$ cat src/rtl/i2s_reg_pkg.sv
// Shared definitions for the I2S transceiver APB register bank:
// register offsets, APB handshake states and STATUS field layout.
package i2s_reg_pkg;

  localparam logic [3:0] OFF_CTRL = 4'h0;
  localparam logic [3:0] OFF_TX   = 4'h4;
  localparam logic [3:0] OFF_RX   = 4'h8;
  localparam logic [3:0] OFF_STAT = 4'hC;

  typedef enum logic [1:0] {
    IDLE = 2'd0,
    EVAL = 2'd1,
    WAIT = 2'd2,
    RESP = 2'd3
  } apb_state_t;

  // STATUS occupancy bits sit directly above the flag field
  localparam int STAT_TX_OCC_OFS = 0;
  localparam int STAT_RX_OCC_OFS = 1;

endpackage

$ cat src/rtl/reg_chan.sv
// One channel of the register bank: CTRL register plus one-word TX/RX
// buffers with occupancy tracking and single-cycle FIFO strobes.
module reg_chan #(
  parameter int                DATA_W   = 32,
  parameter int                CTRL_W   = 15,
  parameter logic [CTRL_W-1:0] CTRL_RST = 15'h06D5
) (
  input  logic              pclk,
  input  logic              preset,
  input  logic              wr_ctrl,
  input  logic              wr_tx,
  input  logic              rd_rx,
  input  logic [DATA_W-1:0] wdata,
  output logic [CTRL_W-1:0] ctrl,
  output logic [DATA_W-1:0] tx_data,
  output logic              tx_wen,
  input  logic              tx_full,
  input  logic [DATA_W-1:0] rx_data,
  output logic              rx_ren,
  input  logic              rx_empty,
  output logic [DATA_W-1:0] rx_reg,
  output logic              tx_occ,
  output logic              rx_occ
);

  logic [CTRL_W-1:0] ctrl_r;
  logic [DATA_W-1:0] tx_data_r;
  logic              tx_occ_r;
  logic              tx_wen_r;
  logic [DATA_W-1:0] rx_reg_r;
  logic              rx_occ_r;
  logic              rx_fetch_r;
  logic              rx_ren_r;

  // CTRL register
  always_ff @(posedge pclk) begin
    if (preset) begin
      ctrl_r <= CTRL_RST;
    end else if (wr_ctrl) begin
      ctrl_r <= wdata[CTRL_W-1:0];
    end
  end

  // TX buffer: load from APB, hand over to the Tx FIFO when it has room
  always_ff @(posedge pclk) begin
    if (preset) begin
      tx_data_r <= {DATA_W{1'b0}};
      tx_occ_r  <= 1'b0;
      tx_wen_r  <= 1'b0;
    end else begin
      tx_wen_r <= 1'b0;
      if (wr_tx) begin
        tx_data_r <= wdata;
        tx_occ_r  <= 1'b1;
      end else if (tx_occ_r && !tx_full) begin
        tx_occ_r <= 1'b0;
        tx_wen_r <= 1'b1;
      end
    end
  end

  // RX buffer: FIFO data is valid the cycle after rx_ren, so capture one cycle later
  always_ff @(posedge pclk) begin
    if (preset) begin
      rx_reg_r   <= {DATA_W{1'b0}};
      rx_occ_r   <= 1'b0;
      rx_fetch_r <= 1'b0;
      rx_ren_r   <= 1'b0;
    end else begin
      rx_ren_r <= 1'b0;
      if (rd_rx) begin
        rx_occ_r <= 1'b0;
      end else if (rx_fetch_r && !rx_ren_r) begin
        rx_reg_r   <= rx_data;
        rx_occ_r   <= 1'b1;
        rx_fetch_r <= 1'b0;
      end else if (!rx_occ_r && !rx_fetch_r && !rx_empty) begin
        rx_ren_r   <= 1'b1;
        rx_fetch_r <= 1'b1;
      end
    end
  end

  assign ctrl    = ctrl_r;
  assign tx_data = tx_data_r;
  assign tx_wen  = tx_wen_r;
  assign rx_reg  = rx_reg_r;
  assign rx_ren  = rx_ren_r;
  assign tx_occ  = tx_occ_r;
  assign rx_occ  = rx_occ_r;

endmodule

$ cat src/rtl/apb_reg_bank.sv
// Multi-channel APB slave register bank for the I2S transceiver: APB
// handshake FSM with wait/timeout, address decode and read mux.
module apb_reg_bank
  import i2s_reg_pkg::*;
#(
  parameter int                NUM_CH        = 2,
  parameter int                DATA_W        = 32,
  parameter int                CTRL_W        = 15,
  parameter int                FLAG_W        = 12,
  parameter int                ADDR_W        = 8,
  parameter int                STALL_ON_BUSY = 1,
  parameter int                TIMEOUT       = 16,
  parameter logic [CTRL_W-1:0] CTRL_RST      = 15'h06D5
) (
  input  logic                     pclk,
  input  logic                     preset,
  input  logic                     psel,
  input  logic                     penable,
  input  logic                     pwrite,
  input  logic [ADDR_W-1:0]        paddr,
  input  logic [DATA_W-1:0]        pwdata,
  output logic [DATA_W-1:0]        prdata,
  output logic                     pready,
  output logic                     pslverr,
  output logic [NUM_CH*CTRL_W-1:0] ctrl_o,
  output logic [NUM_CH*DATA_W-1:0] tx_data,
  output logic [NUM_CH-1:0]        tx_wen,
  input  logic [NUM_CH-1:0]        tx_full,
  input  logic [NUM_CH*DATA_W-1:0] rx_data,
  output logic [NUM_CH-1:0]        rx_ren,
  input  logic [NUM_CH-1:0]        rx_empty,
  input  logic [NUM_CH*FLAG_W-1:0] flags
);

  localparam int CH_W  = ADDR_W - 4;
  localparam int CNT_W = $clog2(TIMEOUT + 1);

  apb_state_t        state_r;
  apb_state_t        state_nxt_s;
  logic [CNT_W-1:0]  wait_cnt_r;
  logic              pready_r;
  logic              pslverr_r;
  logic [DATA_W-1:0] prdata_r;

  logic [CH_W-1:0]   ch_s;
  logic [3:0]        off_s;
  logic              ch_hit_s;
  logic              ch_ok_s;
  logic              dec_err_s;
  logic              busy_s;
  logic              perform_s;
  logic              resp_s;
  logic              resp_err_s;
  logic [DATA_W-1:0] rdata_s;

  logic [NUM_CH-1:0] wr_ctrl_s;
  logic [NUM_CH-1:0] wr_tx_s;
  logic [NUM_CH-1:0] rd_rx_s;
  logic [NUM_CH-1:0] tx_occ_v_s;
  logic [NUM_CH-1:0] rx_occ_v_s;
  logic [DATA_W-1:0] rx_reg_v_s [NUM_CH];

  logic [CTRL_W-1:0] sel_ctrl_s;
  logic [FLAG_W-1:0] sel_flags_s;
  logic [DATA_W-1:0] sel_rx_reg_s;
  logic              sel_tx_occ_s;
  logic              sel_rx_occ_s;

  for (genvar c = 0; c < NUM_CH; c++) begin : g_ch
    assign wr_ctrl_s[c] = perform_s && pwrite && (off_s == OFF_CTRL) && (ch_s == CH_W'(c));
    assign wr_tx_s[c]   = perform_s && pwrite && (off_s == OFF_TX) && (ch_s == CH_W'(c));
    assign rd_rx_s[c]   = perform_s && !pwrite && (off_s == OFF_RX) && (ch_s == CH_W'(c));

    reg_chan #(
      .DATA_W   (DATA_W),
      .CTRL_W   (CTRL_W),
      .CTRL_RST (CTRL_RST)
    ) u_chan (
      .pclk     (pclk),
      .preset   (preset),
      .wr_ctrl  (wr_ctrl_s[c]),
      .wr_tx    (wr_tx_s[c]),
      .rd_rx    (rd_rx_s[c]),
      .wdata    (pwdata),
      .ctrl     (ctrl_o[c*CTRL_W +: CTRL_W]),
      .tx_data  (tx_data[c*DATA_W +: DATA_W]),
      .tx_wen   (tx_wen[c]),
      .tx_full  (tx_full[c]),
      .rx_data  (rx_data[c*DATA_W +: DATA_W]),
      .rx_ren   (rx_ren[c]),
      .rx_empty (rx_empty[c]),
      .rx_reg   (rx_reg_v_s[c]),
      .tx_occ   (tx_occ_v_s[c]),
      .rx_occ   (rx_occ_v_s[c])
    );
  end

  // Address decode and one-hot selection of the addressed channel's state
  always_comb begin
    ch_s         = paddr[ADDR_W-1:4];
    off_s        = paddr[3:0];
    ch_hit_s     = 1'b0;
    ch_ok_s      = 1'b0;
    sel_ctrl_s   = {CTRL_W{1'b0}};
    sel_flags_s  = {FLAG_W{1'b0}};
    sel_rx_reg_s = {DATA_W{1'b0}};
    sel_tx_occ_s = 1'b0;
    sel_rx_occ_s = 1'b0;
    for (int c = 0; c < NUM_CH; c++) begin
      ch_hit_s     = (ch_s == CH_W'(c));
      ch_ok_s      = ch_ok_s | ch_hit_s;
      sel_ctrl_s   = sel_ctrl_s | (ctrl_o[c*CTRL_W +: CTRL_W] & {CTRL_W{ch_hit_s}});
      sel_flags_s  = sel_flags_s | (flags[c*FLAG_W +: FLAG_W] & {FLAG_W{ch_hit_s}});
      sel_rx_reg_s = sel_rx_reg_s | (rx_reg_v_s[c] & {DATA_W{ch_hit_s}});
      sel_tx_occ_s = sel_tx_occ_s | (tx_occ_v_s[c] & ch_hit_s);
      sel_rx_occ_s = sel_rx_occ_s | (rx_occ_v_s[c] & ch_hit_s);
    end
    dec_err_s = !ch_ok_s || (paddr[1:0] != 2'b00) ||
                (pwrite && ((off_s == OFF_RX) || (off_s == OFF_STAT))) ||
                (!pwrite && (off_s == OFF_TX));
    busy_s    = pwrite ? ((off_s == OFF_TX) && sel_tx_occ_s)
                       : ((off_s == OFF_RX) && !sel_rx_occ_s);
  end

  // Read data mux
  always_comb begin
    rdata_s = {DATA_W{1'b0}};
    case (off_s)
      OFF_CTRL: rdata_s = DATA_W'(sel_ctrl_s);
      OFF_RX:   rdata_s = sel_rx_reg_s;
      OFF_STAT: begin
        rdata_s[FLAG_W-1:0]                = sel_flags_s;
        rdata_s[FLAG_W + STAT_TX_OCC_OFS]  = sel_tx_occ_s;
        rdata_s[FLAG_W + STAT_RX_OCC_OFS]  = sel_rx_occ_s;
      end
      default:  rdata_s = {DATA_W{1'b0}};
    endcase
  end

  // APB handshake next-state logic; side effects fire only on perform_s
  always_comb begin
    state_nxt_s = state_r;
    resp_s      = 1'b0;
    resp_err_s  = 1'b0;
    perform_s   = 1'b0;
    case (state_r)
      IDLE: begin
        if (psel && penable) state_nxt_s = EVAL;
        else                 state_nxt_s = IDLE;
      end
      EVAL: begin
        if (!psel) begin
          state_nxt_s = IDLE;
        end else if (dec_err_s) begin
          state_nxt_s = RESP;
          resp_s      = 1'b1;
          resp_err_s  = 1'b1;
        end else if (busy_s) begin
          if (STALL_ON_BUSY != 0) begin
            state_nxt_s = WAIT;
          end else begin
            state_nxt_s = RESP;
            resp_s      = 1'b1;
            resp_err_s  = 1'b1;
          end
        end else begin
          state_nxt_s = RESP;
          resp_s      = 1'b1;
          perform_s   = 1'b1;
        end
      end
      WAIT: begin
        if (!psel) begin
          state_nxt_s = IDLE;
        end else if (!busy_s && !dec_err_s) begin
          state_nxt_s = RESP;
          resp_s      = 1'b1;
          perform_s   = 1'b1;
        end else if (wait_cnt_r == CNT_W'(TIMEOUT)) begin
          state_nxt_s = RESP;
          resp_s      = 1'b1;
          resp_err_s  = 1'b1;
        end else begin
          state_nxt_s = WAIT;
        end
      end
      RESP:    state_nxt_s = IDLE;
      default: state_nxt_s = IDLE;
    endcase
  end

  // FSM state, wait counter and registered APB response
  always_ff @(posedge pclk) begin
    if (preset) begin
      state_r    <= IDLE;
      wait_cnt_r <= {CNT_W{1'b0}};
      pready_r   <= 1'b0;
      pslverr_r  <= 1'b0;
      prdata_r   <= {DATA_W{1'b0}};
    end else begin
      state_r    <= state_nxt_s;
      wait_cnt_r <= ((state_r == WAIT) && (state_nxt_s == WAIT)) ? wait_cnt_r + CNT_W'(1)
                                                                 : {CNT_W{1'b0}};
      pready_r   <= resp_s;
      pslverr_r  <= resp_err_s;
      prdata_r   <= (resp_s && !resp_err_s && !pwrite) ? rdata_s : {DATA_W{1'b0}};
    end
  end

  assign pready  = pready_r;
  assign pslverr = pslverr_r;
  assign prdata  = prdata_r;

endmodule
$ cat config.mk
export PLATFORM = asap7
export DESIGN_NAME = apb_reg_bank
export DESIGN_NICKNAME = d
export VERILOG_FILES = /design/src/rtl/i2s_reg_pkg.sv /design/src/rtl/reg_chan.sv /design/src/rtl/apb_reg_bank.sv
export SDC_FILE = /design/constraint.sdc
export NUM_CORES = 1
export LEC_CHECK = 0
export BUFFER_PORTS_ARGS = -buffer_cell BUFx2_ASAP7_75t_R
export CELL_PAD_IN_SITES_DETAIL_PLACEMENT = 0
export CELL_PAD_IN_SITES_GLOBAL_PLACEMENT = 2
export CORE_MARGIN = 1
export CORE_UTILIZATION = 35
export CORNER = BC
export CTS_BUF_LIST = BUFx4_ASAP7_75t_R
export CTS_CLUSTER_DIAMETER = 50
export DETAILED_ROUTE_END_ITERATION = 8
export MAX_ROUTING_LAYER = M5
export PLACE_DENSITY = 0.88
export SLEW_MARGIN = 15
export SYNTH_ARGS = -nofsm -noshare
export SYNTH_HDL_FRONTEND = slang
export SYNTH_SLANG_ARGS = --single-unit
$ cat constraint.sdc
# times in ps, capacitances in fF
create_clock -name pclk -period 290 [get_ports pclk]
set_input_delay 14.5 -clock pclk [delete_from_list [all_inputs] [get_ports pclk]]
set_output_delay 14.5 -clock pclk [all_outputs]
set_load 3 [all_outputs]
$ cat asap7_excerpts/config.mk
# Excerpt of asap7/config.mk
# The design's config.mk overrides what is set with ?=.
export DONT_USE_CELLS          = *x1p*_ASAP7* *xp*_ASAP7*
export DONT_USE_CELLS          += SDF* ICG*
export IO_PLACER_H             ?= M4
export IO_PLACER_V             ?= M5
export MIN_ROUTING_LAYER       ?= M2
export MIN_CLK_ROUTING_LAYER   ?= M4
export MAX_ROUTING_LAYER       ?= M7
$ cat asap7_excerpts/tech.lef
# Excerpt of asap7/lef/asap7_tech_1x_201209.lef
LAYER M1
  TYPE ROUTING ;
  DIRECTION VERTICAL ;
  PITCH 0.036 ;
  WIDTH 0.018 ;
END M1
LAYER M2
  TYPE ROUTING ;
  DIRECTION HORIZONTAL ;
  WIDTH 0.018 ;
  PITCH 0.045 0.036 ;
END M2
LAYER M3
  TYPE ROUTING ;
  DIRECTION VERTICAL ;
  PITCH 0.036 ;
  WIDTH 0.018 ;
END M3
LAYER M4
  TYPE ROUTING ;
  DIRECTION HORIZONTAL ;
  PITCH 0.048 ;
  WIDTH 0.024 ;
END M4
LAYER M5
  TYPE ROUTING ;
  DIRECTION VERTICAL ;
  PITCH 0.048 ;
  WIDTH 0.024 ;
END M5
LAYER M6
  TYPE ROUTING ;
  DIRECTION HORIZONTAL ;
  PITCH 0.064 ;
  WIDTH 0.032 ;
END M6
LAYER M7
  TYPE ROUTING ;
  DIRECTION VERTICAL ;
  PITCH 0.064 ;
  WIDTH 0.032 ;
  TYPE ROUTING ;
  DIRECTION VERTICAL ;
END M7
# Excerpt of asap7/lef/asap7sc7p5t_28_R_1x_220121a.lef
SITE asap7sc7p5t
  CLASS CORE ;
  SIZE 0.054 BY 0.270 ;
END asap7sc7p5t
$ cat asap7_excerpts/setRC.tcl
# Excerpt of asap7/setRC.tcl
# kohm/um and fF/um, for estimates until the routed wires are extracted.
set_layer_rc -layer M2 -resistance 4.62311E-02 -capacitance 1.84542E-01
set_layer_rc -layer M3 -resistance 3.63251E-02 -capacitance 1.53955E-01
set_layer_rc -layer M4 -resistance 2.03083E-02 -capacitance 1.89434E-01
set_layer_rc -layer M5 -resistance 1.93005E-02 -capacitance 1.71593E-01
set_layer_rc -layer M6 -resistance 1.18619E-02 -capacitance 1.76146E-01
set_layer_rc -layer M7 -resistance 1.25311E-02 -capacitance 1.47030E-01
set_wire_rc -signal -resistance 3.23151E-02 -capacitance 1.73323E-01
set_wire_rc -clock -resistance 5.13971E-02 -capacitance 1.44549E-01
$ cat asap7_excerpts/cells.lib
/* An excerpt, not the whole library; the values are those that the flow read. Cells: for some kinds
   of gate, the type with the most total area after synthesis of the first run. It also covers part
   of the worst setup path after layout of the first run. Some of that path's arcs have their delay
   table, with only the index points near the path's slews and loads. Of an arc's conditions, only
   those that set its delay on the path are kept. The other tables are samples, cut to their first
   index points. All files have the units and conditions of the first. Everything else is left out.
   */
/* asap7/lib/NLDM/asap7sc7p5t_AO_RVT_FF_nldm_211120.lib.gz */
library (asap7sc7p5t_AO_RVT_FF_nldm_211120) {
  delay_model : table_lookup;
  capacitive_load_unit (1,ff);
  leakage_power_unit : "1pW";
  time_unit : "1ps";
  voltage_unit : "1V";
  nom_temperature : 0;
  nom_voltage : 0.77;
  operating_conditions (PVT_0P77V_0C) {
    process : 1;
    temperature : 0;
    voltage : 0.77;
  }
  lu_table_template (delay_template_7x7_x1) {
    variable_1 : input_net_transition;
    variable_2 : total_output_net_capacitance;
  }
  cell (AO21x1_ASAP7_75t_R) {
    area : 0.08748;
    pin (Y) {
      direction : output;
      function : "(A1 * A2) + (B)";
      max_capacitance : 46.08;
      timing () {
        related_pin : "A2";
        timing_sense : positive_unate;
        timing_type : combinational;
        cell_fall (delay_template_7x7_x1) {
          index_1 ("5, 10");
          index_2 ("0.72, 1.44, 2.88");
          values ( \
            "13.5205, 15.6911, 19.4653", \
            "14.8948, 17.0571, 20.8193" \
          );
        }
      }
    }
    pin (A1) {
      direction : input;
      capacitance : 0.620008;
      rise_capacitance : 0.620008;
      fall_capacitance : 0.611597;
    }
    pin (A2) {
      direction : input;
      capacitance : 0.634173;
      rise_capacitance : 0.634173;
      fall_capacitance : 0.634001;
    }
    pin (B) {
      direction : input;
      capacitance : 0.634463;
      rise_capacitance : 0.626818;
      fall_capacitance : 0.634463;
    }
  }
}
/* asap7/lib/NLDM/asap7sc7p5t_INVBUF_RVT_FF_nldm_220122.lib.gz */
library (asap7sc7p5t_INVBUF_RVT_FF_nldm_211120) {
  lu_table_template (delay_template_7x7_x1) {
    variable_1 : input_net_transition;
    variable_2 : total_output_net_capacitance;
  }
  cell (BUFx2_ASAP7_75t_R) {
    area : 0.0729;
    pin (Y) {
      direction : output;
      function : "A";
      max_capacitance : 92.16;
      timing () {
        related_pin : "A";
        timing_sense : positive_unate;
        timing_type : combinational;
        cell_fall (delay_template_7x7_x1) {
          index_1 ("5, 10");
          index_2 ("1.44, 2.88");
          values ( \
            "13.3951, 15.6055", \
            "15.033, 17.2451" \
          );
        }
      }
    }
    pin (A) {
      direction : input;
      capacitance : 0.577042;
      rise_capacitance : 0.577042;
      fall_capacitance : 0.576706;
    }
  }
}
/* asap7/lib/NLDM/asap7sc7p5t_OA_RVT_FF_nldm_211120.lib.gz */
library (asap7sc7p5t_OA_RVT_FF_nldm_211120) {
  cell (OA211x2_ASAP7_75t_R) {
    area : 0.11664;
    leakage_power () {
      value : 109.87;
    }
    pin (Y) {
      direction : output;
      function : "(A1 * B * C) + (A2 * B * C)";
      max_capacitance : 92.16;
    }
    pin (A1) {
      direction : input;
      capacitance : 0.541166;
      rise_capacitance : 0.536639;
      fall_capacitance : 0.541166;
    }
    pin (A2) {
      direction : input;
      capacitance : 0.570419;
      rise_capacitance : 0.570067;
      fall_capacitance : 0.570419;
    }
    pin (B) {
      direction : input;
      capacitance : 0.437017;
      rise_capacitance : 0.437017;
      fall_capacitance : 0.430291;
    }
    pin (C) {
      direction : input;
      capacitance : 0.447261;
      rise_capacitance : 0.447261;
      fall_capacitance : 0.439142;
    }
  }
}
/* asap7/lib/NLDM/asap7sc7p5t_SIMPLE_RVT_FF_nldm_211120.lib.gz */
library (asap7sc7p5t_SIMPLE_RVT_FF_nldm_250407) {
  lu_table_template (delay_template_7x7) {
    variable_1 : input_net_transition;
    variable_2 : total_output_net_capacitance;
  }
  cell (NAND2x1_ASAP7_75t_R) {
    area : 0.08748;
    cell_leakage_power : 73.0228;
    leakage_power () {
      value : 73.0228;
    }
    pin (Y) {
      direction : output;
      function : "(!A) + (!B)";
      max_capacitance : 46.08;
    }
    pin (A) {
      direction : input;
      capacitance : 1.07898;
      rise_capacitance : 1.07898;
      fall_capacitance : 1.04531;
    }
    pin (B) {
      direction : input;
      capacitance : 1.08055;
      rise_capacitance : 1.07894;
      fall_capacitance : 1.08055;
    }
  }
  cell (NAND2x2_ASAP7_75t_R) {
    area : 0.1458;
    pin (Y) {
      direction : output;
      function : "(!A) + (!B)";
      max_capacitance : 92.16;
      timing () {
        related_pin : "B";
        timing_sense : negative_unate;
        timing_type : combinational;
        cell_fall (delay_template_7x7) {
          index_1 ("10, 20, 40");
          index_2 ("2.88, 5.76, 11.52");
          values ( \
            "8.18775, 11.2237, 17.1119", \
            "10.1078, 13.9841, 20.1783", \
            "12.4305, 17.5801, 25.558" \
          );
        }
      }
    }
    pin (A) {
      direction : input;
      capacitance : 2.09909;
      rise_capacitance : 2.09909;
      fall_capacitance : 2.03619;
    }
    pin (B) {
      direction : input;
      capacitance : 2.22176;
      rise_capacitance : 2.21795;
      fall_capacitance : 2.22176;
    }
  }
  cell (OR2x2_ASAP7_75t_R) {
    area : 0.08748;
    pin (Y) {
      direction : output;
      function : "(A) + (B)";
      max_capacitance : 92.16;
      timing () {
        related_pin : "B";
        timing_sense : positive_unate;
        timing_type : combinational;
        cell_fall (delay_template_7x7) {
          index_1 ("80, 160");
          index_2 ("1.44, 2.88");
          values ( \
            "31.7211, 34.3749", \
            "40.5492, 43.4688" \
          );
        }
      }
    }
    pin (A) {
      direction : input;
      capacitance : 0.574119;
      rise_capacitance : 0.561511;
      fall_capacitance : 0.574119;
    }
    pin (B) {
      direction : input;
      capacitance : 0.572042;
      rise_capacitance : 0.572042;
      fall_capacitance : 0.571471;
    }
  }
  cell (OR4x2_ASAP7_75t_R) {
    area : 0.11664;
    pin (Y) {
      direction : output;
      function : "(A) + (B) + (C) + (D)";
      max_capacitance : 92.16;
      timing () {
        related_pin : "C";
        timing_sense : positive_unate;
        timing_type : combinational;
        cell_fall (delay_template_7x7) {
          index_1 ("20, 40");
          index_2 ("23.04, 46.08");
          values ( \
            "65.7045, 93.1941", \
            "69.1358, 96.5985" \
          );
        }
      }
    }
    pin (A) {
      direction : input;
      capacitance : 0.656953;
      rise_capacitance : 0.656953;
      fall_capacitance : 0.655805;
    }
    pin (B) {
      direction : input;
      capacitance : 0.61397;
      rise_capacitance : 0.602273;
      fall_capacitance : 0.61397;
    }
    pin (C) {
      direction : input;
      capacitance : 0.611683;
      rise_capacitance : 0.599487;
      fall_capacitance : 0.611683;
    }
    pin (D) {
      direction : input;
      capacitance : 0.629715;
      rise_capacitance : 0.616013;
      fall_capacitance : 0.629715;
    }
  }
  cell (XOR2x1_ASAP7_75t_R) {
    area : 0.17496;
    pin (Y) {
      direction : output;
      function : "(A * !B) + (!A * B)";
      max_capacitance : 46.08;
      timing () {
        related_pin : "A";
        timing_sense : positive_unate;
        timing_type : combinational;
        when : "!B";
        cell_rise (delay_template_7x7) {
          index_1 ("10, 20, 40");
          index_2 ("2.88, 5.76");
          values ( \
            "20.2987, 27.8126", \
            "22.7048, 30.224", \
            "25.8974, 33.4119" \
          );
        }
      }
    }
    pin (A) {
      direction : input;
      capacitance : 1.70045;
      rise_capacitance : 1.70045;
      fall_capacitance : 1.6877;
    }
    pin (B) {
      direction : input;
      capacitance : 1.69692;
      rise_capacitance : 1.69692;
      fall_capacitance : 1.63552;
    }
  }
}
/* asap7/lib/NLDM/asap7sc7p5t_SEQ_RVT_FF_nldm_220123.lib */
library (asap7sc7p5t_SEQ_RVT_FF_nldm_220123) {
  lu_table_template (delay_template_7x7) {
    variable_1 : input_net_transition;
    variable_2 : total_output_net_capacitance;
  }
  power_lut_template (passive_power_template_7x1) {
    variable_1 : input_transition_time;
  }
  cell (DFFHQNx1_ASAP7_75t_R) {
    area : 0.2916;
    leakage_power () {
      value : 150.698;
    }
    pin (QN) {
      direction : output;
      function : "IQN";
      max_capacitance : 46.08;
      timing () {
        related_pin : "CLK";
        timing_sense : non_unate;
        timing_type : rising_edge;
        cell_rise (delay_template_7x7) {
          index_1 ("10, 20");
          index_2 ("1.44, 2.88, 5.76");
          values ( \
            "38.6193, 44.0722, 53.2093", \
            "41.225, 46.6707, 55.7888" \
          );
        }
      }
    }
    pin (CLK) {
      direction : input;
      capacitance : 0.52201;
      rise_capacitance : 0.517449;
      fall_capacitance : 0.52201;
      internal_power () {
        when : "(!D * !QN)";
        fall_power (passive_power_template_7x1) {
          index_1 ("5, 10");
          values ( \
            "0.729938, 0.724046" \
          );
        }
      }
    }
    pin (D) {
      direction : input;
      capacitance : 0.62135;
      rise_capacitance : 0.62135;
      fall_capacitance : 0.619256;
    }
    ff (IQN,IQNN) {
      clocked_on : "CLK";
      next_state : "!D";
    }
  }
}
# The excerpt's cells in the synthesized netlist of the first run
[synth_cell_usage]
columns = ["cell", "count", "total_area_um2"]
rows = [
  ["DFFHQNx1", 209, 60.944],
  ["OA211x2", 149, 17.379],
  ["NAND2x1", 145, 12.685],
  ["BUFx2", 72, 5.249],
  ["AO21x1", 24, 2.100],
  ["OR2x2", 18, 1.575],
  ["OR4x2", 4, 0.467],
  ["XOR2x1", 1, 0.175],
  ["NAND2x2", 1, 0.146],
  ["other types (29)", 420, 36.683],
  ["total", 1043, 137.402],
]

# Cell delays on the worst setup path of the routed design of the first run
# Extracted parasitics: loads include the wires, and delays are computed at the effective capacitance, not at the whole load.
[layout_launch]
kind = "register to register"
launch_clock_arrival_ps = 70.8
[layout_path_arcs]
columns = ["cell", "arc", "edges", "wire_delay_in_ps", "input_slew_ps", "load_cap_fF", "arc_delay_ps", "t_out_ps"]
rows = [
  ["DFFHQNx1", "CLK->QN", "rise->rise", 0.0, 13.2, 4.55, 50.0, 120.7],
  ["XOR2x1", "A->Y", "rise->rise", 0.5, 36.7, 5.15, 31.1, 152.3],
  ["NAND2x2", "B->Y", "rise->fall", 0.6, 39.2, 7.68, 19.7, 172.5],
  ["OR4x2", "C->Y", "fall->fall", 0.6, 28.4, 29.59, 69.8, 243.0],
  ["OR2x2", "B->Y", "fall->fall", 11.1, 95.2, 0.63, 31.9, 285.9],
  ["BUFx2", "A->Y", "fall->fall", 0.0, 8.9, 0.69, 13.5, 299.5],
  ["AO21x1", "A2->Y", "fall->fall", 0.0, 5.1, 0.67, 13.4, 312.9],
  ["BUFx2", "A->Y", "fall->fall", 0.1, 7.2, 0.70, 13.0, 325.9],
]
[layout_path_end]
arrival_ps = 326.0
required_ps = 355.2
setup_slack_ps = 29.2

==> results of run 1 <==
metrics by stage:
step | util | total power, mW
2_1_floorplan | - | 1.419
6_report | 0.4980 | 2.477
3_3_place_gp | 0.3974 | 1.485
5_1_grt | 0.4980 | 2.549
3_5_place_dp | 0.3974 | 1.486
4_1_cts | 0.4678 | 2.441
cell usage in the layout, fill, tap and decap left out, types with 2 or more instances in the layout:
cell type	synthesis	final
BUFx6f	10	7
BUFx3	20	13
OA211x2	149	149
OAI22x1	12	12
NOR3x2	2	2
INVx3	1	2
BUFx2	72	720
AO21x1	24	24
AND2x2	21	21
OAI21x1	5	5
OR3x1	7	7
OR4x1	4	4
AO31x2	2	2
OR2x2	18	18
INVx1	152	151
AO22x1	4	4
OR5x1	67	67
AO32x1	20	20
INVx2	1	8
BUFx4	0	57
AND4x2	4	4
NOR2x1	8	8
AND4x1	25	25
DFFHQNx1	209	209
NAND2x1	145	145
AND5x1	3	3
XOR2x2	2	2
OA21x2	29	29
OR4x2	4	4
AND3x1	14	14
kinds of logic (layout without fill, tap and decap cells):
family          after synthesis  after routing  synth area share
xor+xnor                      4              4          0.004775
buf+inv                     257            958            0.1117
simple gates                325            325            0.2320
flops                       209            209            0.4435
compound gates              248            248            0.2080
area by class of cell:
cell class              instances  area [um^2]  area share
flip-flops and latches        209        60.94      0.3142
clock buffers                  57        5.817     0.02999
clock inverters                 7       0.4228    0.002180
multi-input cells             577        61.10      0.3150
inverters                     154        6.794     0.03502
repair buffers                740        54.65      0.2817
well taps                     146        4.257     0.02195
tightest hold or removal path: stages:
cell	delay (ps)
BUFx2	10
BUFx2	11
BUFx2	12
OR5x1	12
OA211x2	16
worst paths after layout:
kind,startpoint,end,slack [ps],cells after the start
setup / recovery,state_r[0],g_ch[1].u_chan.ctrl[4],29,7
hold / removal,pwdata[28],g_ch[0].u_chan.tx_data[28],4,5
setup reg to reg,state_r[0],g_ch[1].u_chan.ctrl[4],29,7
hold reg to reg,g_ch[0].u_chan.rx_reg[19],prdata[19],44,2
layer usage:
metal  vias up  track usage
M3         874       0.1885
M4         196      0.03599
M6           0            -
M2        6784       0.2301
M5           0      0.03649
M7           -            -
M1        5017            -
report_power, final:
group,total (mW),internal [mW],switching [mW]
Sequential,1.18,1.15,0.0351
Combinational,0.409,0.233,0.176
Clock,0.885,0.470,0.414
Total,2.48,1.85,0.626
what timing repair did:
| action | CTS | global route |
|---|---|---|
| setup buffers | 0 | 0 |
| endpoints found under the hold margin | 189 | 134 |
| hold buffers | 291 | 161 |
| setup endpoints to repair | 0 | 0 |
==> key figures, run 1 <==
Status
  – Status: complete, no violations

STA
  – Hold WS: between 4 and 5 ps
  – Fin worst setup slack: roughly 30 ps
  – Tmin final: between 200 and 300 ps
  – Worst slew pin tran: ~140 ps
  – Final setup viols: 0
  – Final hold vios: 0
  – Clock skew: 4.864 ps
  – Final TNS setup: 0 ps
  – Slew margin rel.: 0.5537
  – Fin. max-slew vios: 0
  – Fmax: 3835 MHz
  – RSZ-0062 raised after global routing: no
  – Final period util: 0.8991

Global routing
  – Total Routing Usage GR: 0.1302
  – Largest net degree at the start of global routing: 74
  – Global-route wire length before repair: between 6 and 7 mm
  – Vias in the first global route: 11440
  – Grt ovf: 0

CTS
  – Root buf cell: BUFx4
  – CTS tree: done
  – Num CTS Buffers: 39
  – Reg clk slew, reported paths: roughly 13 ps
  – CTS sink count: 209
  – CTS H-Tree Depth: 2
  – CTS resizes: 0
  – Clk buf depth: 3
  – Clk Latency, worst-skew pair: roughly 70 ps

Layout
  – Finished Cell Area: 194.0 um^2
  – Nets: 1858
  – Layout area overhead: 41.18%
  – # fillers: 1970
  – Fraction of final layout cells sized beyond drive strength 1: 0.5981
  – Finished Layout Cells: about 1900
  – Ant diodes: 0

Floorplan
  – Row cnt: 73
  – Die X-Extent: ~22 um
  – CORE AREA: slightly below 400 um^2
  – Die Y: 21.81 um
  – Initial Util: 0.3527
  – I/O Pins: around 270
  – Die area: between 400 and 500 um^2

Yosys
  – Cell count after synthesis: about 1000
  – Top-count cell post-synth: DFFHQNx1
  – #FFs+latches synth: 209
  – Post-synth net total: ~1200
  – Top cell type's share of synthesized area: 0.4435
  – Post-synth ARST share: 0
  – Post-Syn Area: about 140 um^2
  – Synth cell types: 38
  – Syn avg cell area: 0.1317 um^2
  – Seq/Total Area, Yosys: 0.4435
  – Area leader, netlist: DFFHQNx1
  – Top post-synthesis cells by count: DFFHQNx1 (209), INVx1 (152), OA211x2 (149)
  – Synth warn: 1
  – Main synth FF type: DFFHQNx1
  – Synth top area cells: DFFHQNx1 (44%), OA211x2 (13%), NAND2x1 (9.2%)

Place
  – Placed insts: 1374
  – GPL Wtd Cong: around 0.6
  – Post-placement setup slack: approximately 44 ps
  – IO buf count: ~270
  – Detailed Place HPWL: 2.688 mm
  – Post-DP Area: 154.8 um^2

Drt
  – M3 WL: just under 2 mm
  – Top routing layer used: M5
  – Via/cell ratio: 6.810
  – WL M4: roughly 450 um
  – Initial drt markers: just over 300
  – DR pass1 iterations: 4
  – DR vias: 12870
  – Post-route antenna net violation count: 0
  – Wire per inst: roughly 2.2 um
  – M2 wire length: roughly 1.6 mm
  – WL final: 4.186 mm
  – DRC: 0

Worst setup path
  – Worst Setup Start Kind: flip-flop
  – Worst Path Max Fanout: 30
  – CP peak stage delay: around 70 ps
  – CP max-delay cell: OR4x2
  – Crit path buf inv count: 2
  – Critical path data required time: 355 ps
  – Worst Path Arrival: between 300 and 400 ps
  – Critical-path cell list: XOR2x1 -> NAND2x2 -> OR4x2 -> OR2x2 -> BUFx2 -> AO21x1 -> BUFx2
  – Worst path top cell family by delay: simple AND/OR/NAND/NOR gates
  – Setup crit end kind: flip-flop
  – Most frequent CP cell: BUFx2
  – WS Path Type: flip-flop to flip-flop

Run
  – MaxCap Viol Count: 0

Power and ir drop
  – Pwr Density: 12770 nW/um^2
  – Leak pwr: around 130 nW
  – Peak supply drop: 4.000 mV

Min path
  – Hold WC Path Type: input pin to flip-flop
No activity file was read; power rests on OpenSTA's default activity.
==> inputs of run 2 (changes only) <==
clock period = 270 ps   (was 290 ps; I/O delays follow)
==> run 2 against run 1 <==
Hold slack better by 0.71 ps. Largest power group unchanged. Core utilization up 0.63 points. Combinational power up 8.8%. Via count about the same. Critical endpoint is now g_ch[0].u_chan.tx_data[18]. Non-clock buffer count up 24. Clock skew up 0.63 ps.
==> key figures, run 2 (synthesis results as in run 1) <==
Status
  – Status: complete, no violations

Place
  – GPL Wtd Cong: about 0.63
  – Detailed Place HPWL: 2.698 mm
  – IO buf count: roughly 270
  – Post-placement setup slack: around 25 ps
  – Placed insts: between 1000 and 1500

Min path
  – Min-delay src: pwdata[26]
  – Hold WC Path Type: input pin to flip-flop

Drt
  – WL final: ~4.2 mm
  – DR vias: ~13000
  – DRC: 0
  – Via/cell ratio: roughly 6.7
  – DR pass1 iterations: 4
  – Wire per inst: ~2.2 um
  – Post-route antenna net violation count: 0
  – Initial drt markers: between 200 and 300

STA
  – RSZ-0062 raised after global routing: no
  – Final setup viols: 0
  – Worst slew pin tran: between 100 and 150 ps
  – Clock skew: roughly 5.5 ps
  – Slew margin rel.: 0.6574
  – Fin worst setup slack: between 10 and 15 ps
  – Fin. max-slew vios: 0
  – Fmax: 3884 MHz
  – Final TNS setup: 0 ps
  – Tmin final: 257.5 ps
  – Hold WS: between 4 and 5 ps
  – Final hold vios: 0
  – Final period util: 0.9537

Layout
  – # fillers: 1929
  – Layout area overhead: 42.95%
  – Ant diodes: 0
  – Leading cell type in the layout, fill and taps excluded: BUFx2
  – Fraction of final layout cells sized beyond drive strength 1: 0.6040
  – Nets: about 1900
  – Finished Layout Cells: ~1900
  – Commonest non-fill, non-tap cells in the layout: BUFx2 (734), DFFHQNx1 (209), INVx1 (151)

Worst setup path
  – Worst Path Max Fanout: 32
  – Critical-path cell list: XOR2x1 -> NAND2x2 -> OR4x2 -> OR5x1 -> BUFx2 -> OA211x2
  – Worst Setup Start Kind: flip-flop
  – Setup crit start: state_r[0]
  – CP peak stage delay: 64 ps
  – Worst path top cell family by delay: simple AND/OR/NAND/NOR gates
  – WS Path Type: flip-flop to flip-flop
  – Setup crit end kind: flip-flop
  – CP max-delay cell: OR4x2
  – Worst Path Arrival: approximately 320 ps
  – Crit path buf inv count: 1
  – Critical path data required time: approximately 340 ps
  – Worst R2R Start: state_r[0]

Power and ir drop
  – Pwr Density: 13700 nW/um^2
  – Peak supply drop: between 3 and 4 mV
  – Leak pwr: roughly 130 nW

CTS
  – Post-CTS Hold Fix Bufs: about 290
  – Root buf cell: BUFx4
  – CTS resizes: 0
  – Post-CTS Setup Inserts: 0
  – Clk buf depth: 3
  – Num CTS Buffers: 39
  – CTS sink count: 209
  – CTS H-Tree Depth: 2
  – CTS tree: done
  – Reg clk slew, reported paths: roughly 13 ps
  – Clk Latency, worst-skew pair: between 70 and 80 ps

Floorplan
  – CORE AREA: about 400 um^2
  – I/O Pins: around 270
  – Initial Util: 0.3527
  – Row cnt: 73
  – Die area: approximately 480 um^2
  – Die X-Extent: 21.81 um
  – Die Y: around 22 um

Global routing
  – Largest net degree at the start of global routing: 67
  – Global-route wire length before repair: around 6 mm
  – Vias in the first global route: 11280
  – Total Routing Usage GR: 0.1291
  – Grt ovf: 0

Run
  – MaxCap Viol Count: 0
==> run 2: changes by cell type in the layout (fill, tap and decap cells not counted), sizes merged <==
cell | before | now
BUF | 797 | 824
INV | 161 | 160
==> run 2: tightest hold or removal path: stages <==
cell and delay, ps:
BUFx2 10, BUFx2 12, BUFx2 12, OR5x1 12
OA211x2 16
==> run 2: routing by layer <==
metal / wire (um) / track usage / up-vias
M7: 0 / - / -
M6: 0 / - / 0
M5: 194 / 0.03209 / 0
M4: 438 / 0.03819 / 200
M3: 1961 / 0.1860 / 866
M2: 1639 / 0.2305 / 6728
M1: - / - / 5065
==> run 2: path summary, 6_finish.rpt <==
kind,end,slack [ps],cells past startpoint
setup / recovery,g_ch[0].u_chan.tx_data[18],13,6
hold / removal,g_ch[0].u_chan.tx_data[26],5,5
setup reg to reg,g_ch[0].u_chan.tx_data[18],13,6
hold reg to reg,prdata[22],44,2
==> run 2: power breakdown <==
part	leakage (nW)	internal (mW)	switching, mW	total [mW]
Sequential	33.7	1.23	0.0376	1.27
Clock	4.78	0.530	0.445	0.975
Combinational	89.8	0.254	0.191	0.445
Total	128	2.02	0.674	2.69
==> run 2: cell type report <==
| type | instances | area [um^2] | area share |
|---|---|---|---|
| Clock buffer | 60 | 6.124 | 0.03118 |
| Clock inverter | 6 | 0.3645 | 0.001856 |
| Inverter | 154 | 6.794 | 0.03459 |
| Multi-Input combinational cell | 577 | 61.10 | 0.3111 |
| Sequential cell | 209 | 60.94 | 0.3103 |
| Tap cell | 146 | 4.257 | 0.02167 |
| Timing Repair Buffer | 764 | 56.83 | 0.2893 |
==> run 2: through the flow <==
step | total power [mW] | instance area (um^2) | utilization
after CTS | 2.652 | 183.8 | 0.4719
after detailed placement | 1.599 | 156.0 | 0.4004
after global placement | 1.599 | 156.0 | 0.4004
final | 2.690 | 196.4 | 0.5042
after floorplan | 1.524 | 137.4 | -
after global routing | 2.769 | 196.4 | 0.5042
==> inputs of run 3 (changes only) <==
CORE_UTILIZATION = 25   (was 35)
PLACE_DENSITY = 0.68   (was 0.88)
==> run 3 against run 2 <==
Design area rose by 0.25%. Clock skew down 0.55 ps. Sequential power is essentially flat. Core utilization shrank 14 points. Critical path depth is 1 higher. Combinational power is essentially flat. Non-clock buffer count grew 3. Via count barely moved. Highest routed layer unchanged. Setup slack better by 10 ps. First-iteration DRC count fell by 40%. Routed wire length increased by 8.7%.
==> key figures, run 3 (synthesis results as in run 1) <==
Worst setup path
  – Critical-path cell list: XOR2x1 -> NAND2x2 -> OR4x2 -> BUFx6f -> OR5x1 -> BUFx2 -> OA211x2
  – Reg-to-reg endpoint: g_ch[0].u_chan.tx_data[18]
  – Worst Path Arrival: between 300 and 400 ps
  – Critical path data required time: 338 ps
  – Reg2Reg Setup Slack: roughly 23 ps
  – WS Path Type: flip-flop to flip-flop
  – Depth of the worst register-to-register path: 7
  – Worst Setup Start Kind: flip-flop
  – Worst Path Max Fanout: 32
  – Setup crit end kind: flip-flop
  – CP peak stage delay: roughly 49 ps
  – Worst R2R Start: state_r[0]
  – CP max-delay cell: DFFHQNx1

Power and ir drop
  – Peak supply drop: ~2.4 mV
  – Total power: roughly 2.7 mW
  – Pwr Density: about 13000 nW/um^2
  – Leak pwr: 128.1 nW

Global routing
  – Largest net degree at the start of global routing: 68
  – Grt ovf: 0
  – Vias in the first global route: ~11000
  – Total Routing Usage GR: 0.1056
  – Global-route wire length before repair: around 6.5 mm

Layout
  – Commonest non-fill, non-tap cells in the layout: BUFx2 (735), DFFHQNx1 (209), INVx1 (151)
  – # fillers: 2687
  – Fraction of final layout cells sized beyond drive strength 1: 0.6040
  – Layout area overhead: 43.31%
  – Ant diodes: 0
  – Finished Cell Area: roughly 200 um^2
  – FF+latch area: 60.94 um^2
  – Final Util: 0.3627
  – Nets: roughly 1900
  – Leading cell type in the layout, fill and taps excluded: BUFx2
  – Area of the multi-input gates: around 61 um^2

Status
  – Status: complete, no violations

CTS
  – Root buf cell: BUFx4
  – CTS H-Tree Depth: 2
  – Clk buf depth: 3
  – Num CTS Buffers: 40
  – CTS sink count: about 210
  – Clk Latency, worst-skew pair: slightly above 70 ps
  – Reg clk slew, reported paths: ~13 ps
  – Post-CTS Setup Inserts: 0
  – CTS tree: done

Min path
  – Hold Path End: g_ch[0].u_chan.tx_data[23]
  – Min-delay src: pwdata[23]
  – Hold WC Path Type: input pin to flip-flop
  – Worst hold path depth: 5

Drt
  – Wire per inst: 2.370 um
  – DR vias: 12850
  – DRC: 0
  – Post-route antenna net violation count: 0
  – Initial drt markers: approximately 180
  – M3 WL: slightly below 2 mm
  – M2 wire length: ~2.0 mm
  – Via/cell ratio: roughly 6.6
  – WL final: approximately 4.6 mm
  – DR pass1 iterations: 4
  – WL M4: between 400 and 500 um

STA
  – RSZ-0062 raised after global routing: no
  – Slew margin rel.: 0.5757
  – Final TNS setup: 0 ps
  – Final setup viols: 0
  – Hold WS: roughly 4.9 ps
  – Tmin final: between 200 and 250 ps
  – Final period util: 0.9162
  – Fmax: ~4000 MHz
  – Final hold vios: 0
  – Clock skew: 4.942 ps
  – Fin. max-slew vios: 0
  – Worst slew pin tran: ~140 ps

Place
  – Post-DP Area: roughly 160 um^2
  – IO buf count: between 200 and 300
  – Detailed Place HPWL: slightly above 3 mm
  – GPL Wtd Cong: between 0.6 and 0.7

Floorplan
  – Die area: 647.3 um^2
  – I/O Pins: roughly 270
  – Row cnt: between 80 and 90
  – Initial Util: 0.2531
  – CORE AREA: 542.9 um^2
  – Die X-Extent: 25.44 um
  – Die Y: approximately 25 um

Run
  – MaxCap Viol Count: 0
-- run 3: changes by cell type in the layout (fill, tap and decap cells not counted), sizes merged --
cell and change:
INV +2, BUF -2
-- run 3: how the worst max path moves through the flow --
| stage | from | to | slack [ps] |
|---|---|---|---|
| after detailed placement | state_r[0] | g_ch[0].u_chan.tx_data[26] | 35 |
| after floorplan | state_r[0] | g_ch[0].u_chan.tx_data[10] | 52 |
| after CTS | state_r[0] | g_ch[1].u_chan.ctrl[2] | 26 |
| after global placement | state_r[0] | g_ch[0].u_chan.tx_data[27] | 37 |
| final | state_r[0] | g_ch[0].u_chan.tx_data[18] | 23 |
| after global routing | state_r[0] | g_ch[0].u_chan.tx_data[18] | 17 |
-- run 3: worst max-delay path, delay by kind of cell (launching register included) --
| kind | cells | cell delay, ps |
|---|---|---|
| flops | 1 | 49 |
| buf+inv | 2 | 33 |
| simple gates | 3 | 91 |
| xor+xnor | 1 | 31 |
| compound gates | 1 | 24 |
-- run 3: layout make-up --
type | instances | share of cell area
timing repair buffer | 767 | 0.2893
clock buffer | 55 | 0.02851
inverter | 154 | 0.03450
multi-input combinational | 577 | 0.3103
tap | 172 | 0.02547
sequential | 209 | 0.3095
clock inverter | 8 | 0.002443
-- run 3: per-stage QoR --
step / std cells / setup WS (ps)
6_report: 1942 / 22.63
5_1_grt: 1942 / 16.53
4_1_cts: 1772 / 25.92
3_5_place_dp: 1412 / 34.58
3_3_place_gp: 1412 / 37.20
2_1_floorplan: 1043 / 51.77
-- run 3: repair_timing --
| action | 4_1_cts | 5_1_grt |
|---|---|---|
| hold buffers | 297 | 170 |
| gates resized for setup | 0 | 0 |
| endpoints found under the hold margin | 190 | 129 |
-- run 3: layer usage --
layer | part of all wire | global-route usage
M6 | 0 | -
M3 | 0.43 | 0.1442
M4 | 0.10 | 0.03400
M7 | 0 | -
M2 | 0.43 | 0.1983
M5 | 0.041 | 0.02265
-- run 3: report_power, final --
| part | internal, mW | switching [mW] | leakage (nW) |
|---|---|---|---|
| clock network | 0.489 | 0.454 | 4.46 |
| registers | 1.23 | 0.0371 | 33.7 |
| logic | 0.251 | 0.191 | 89.9 |
| total | 1.97 | 0.682 | 128 |
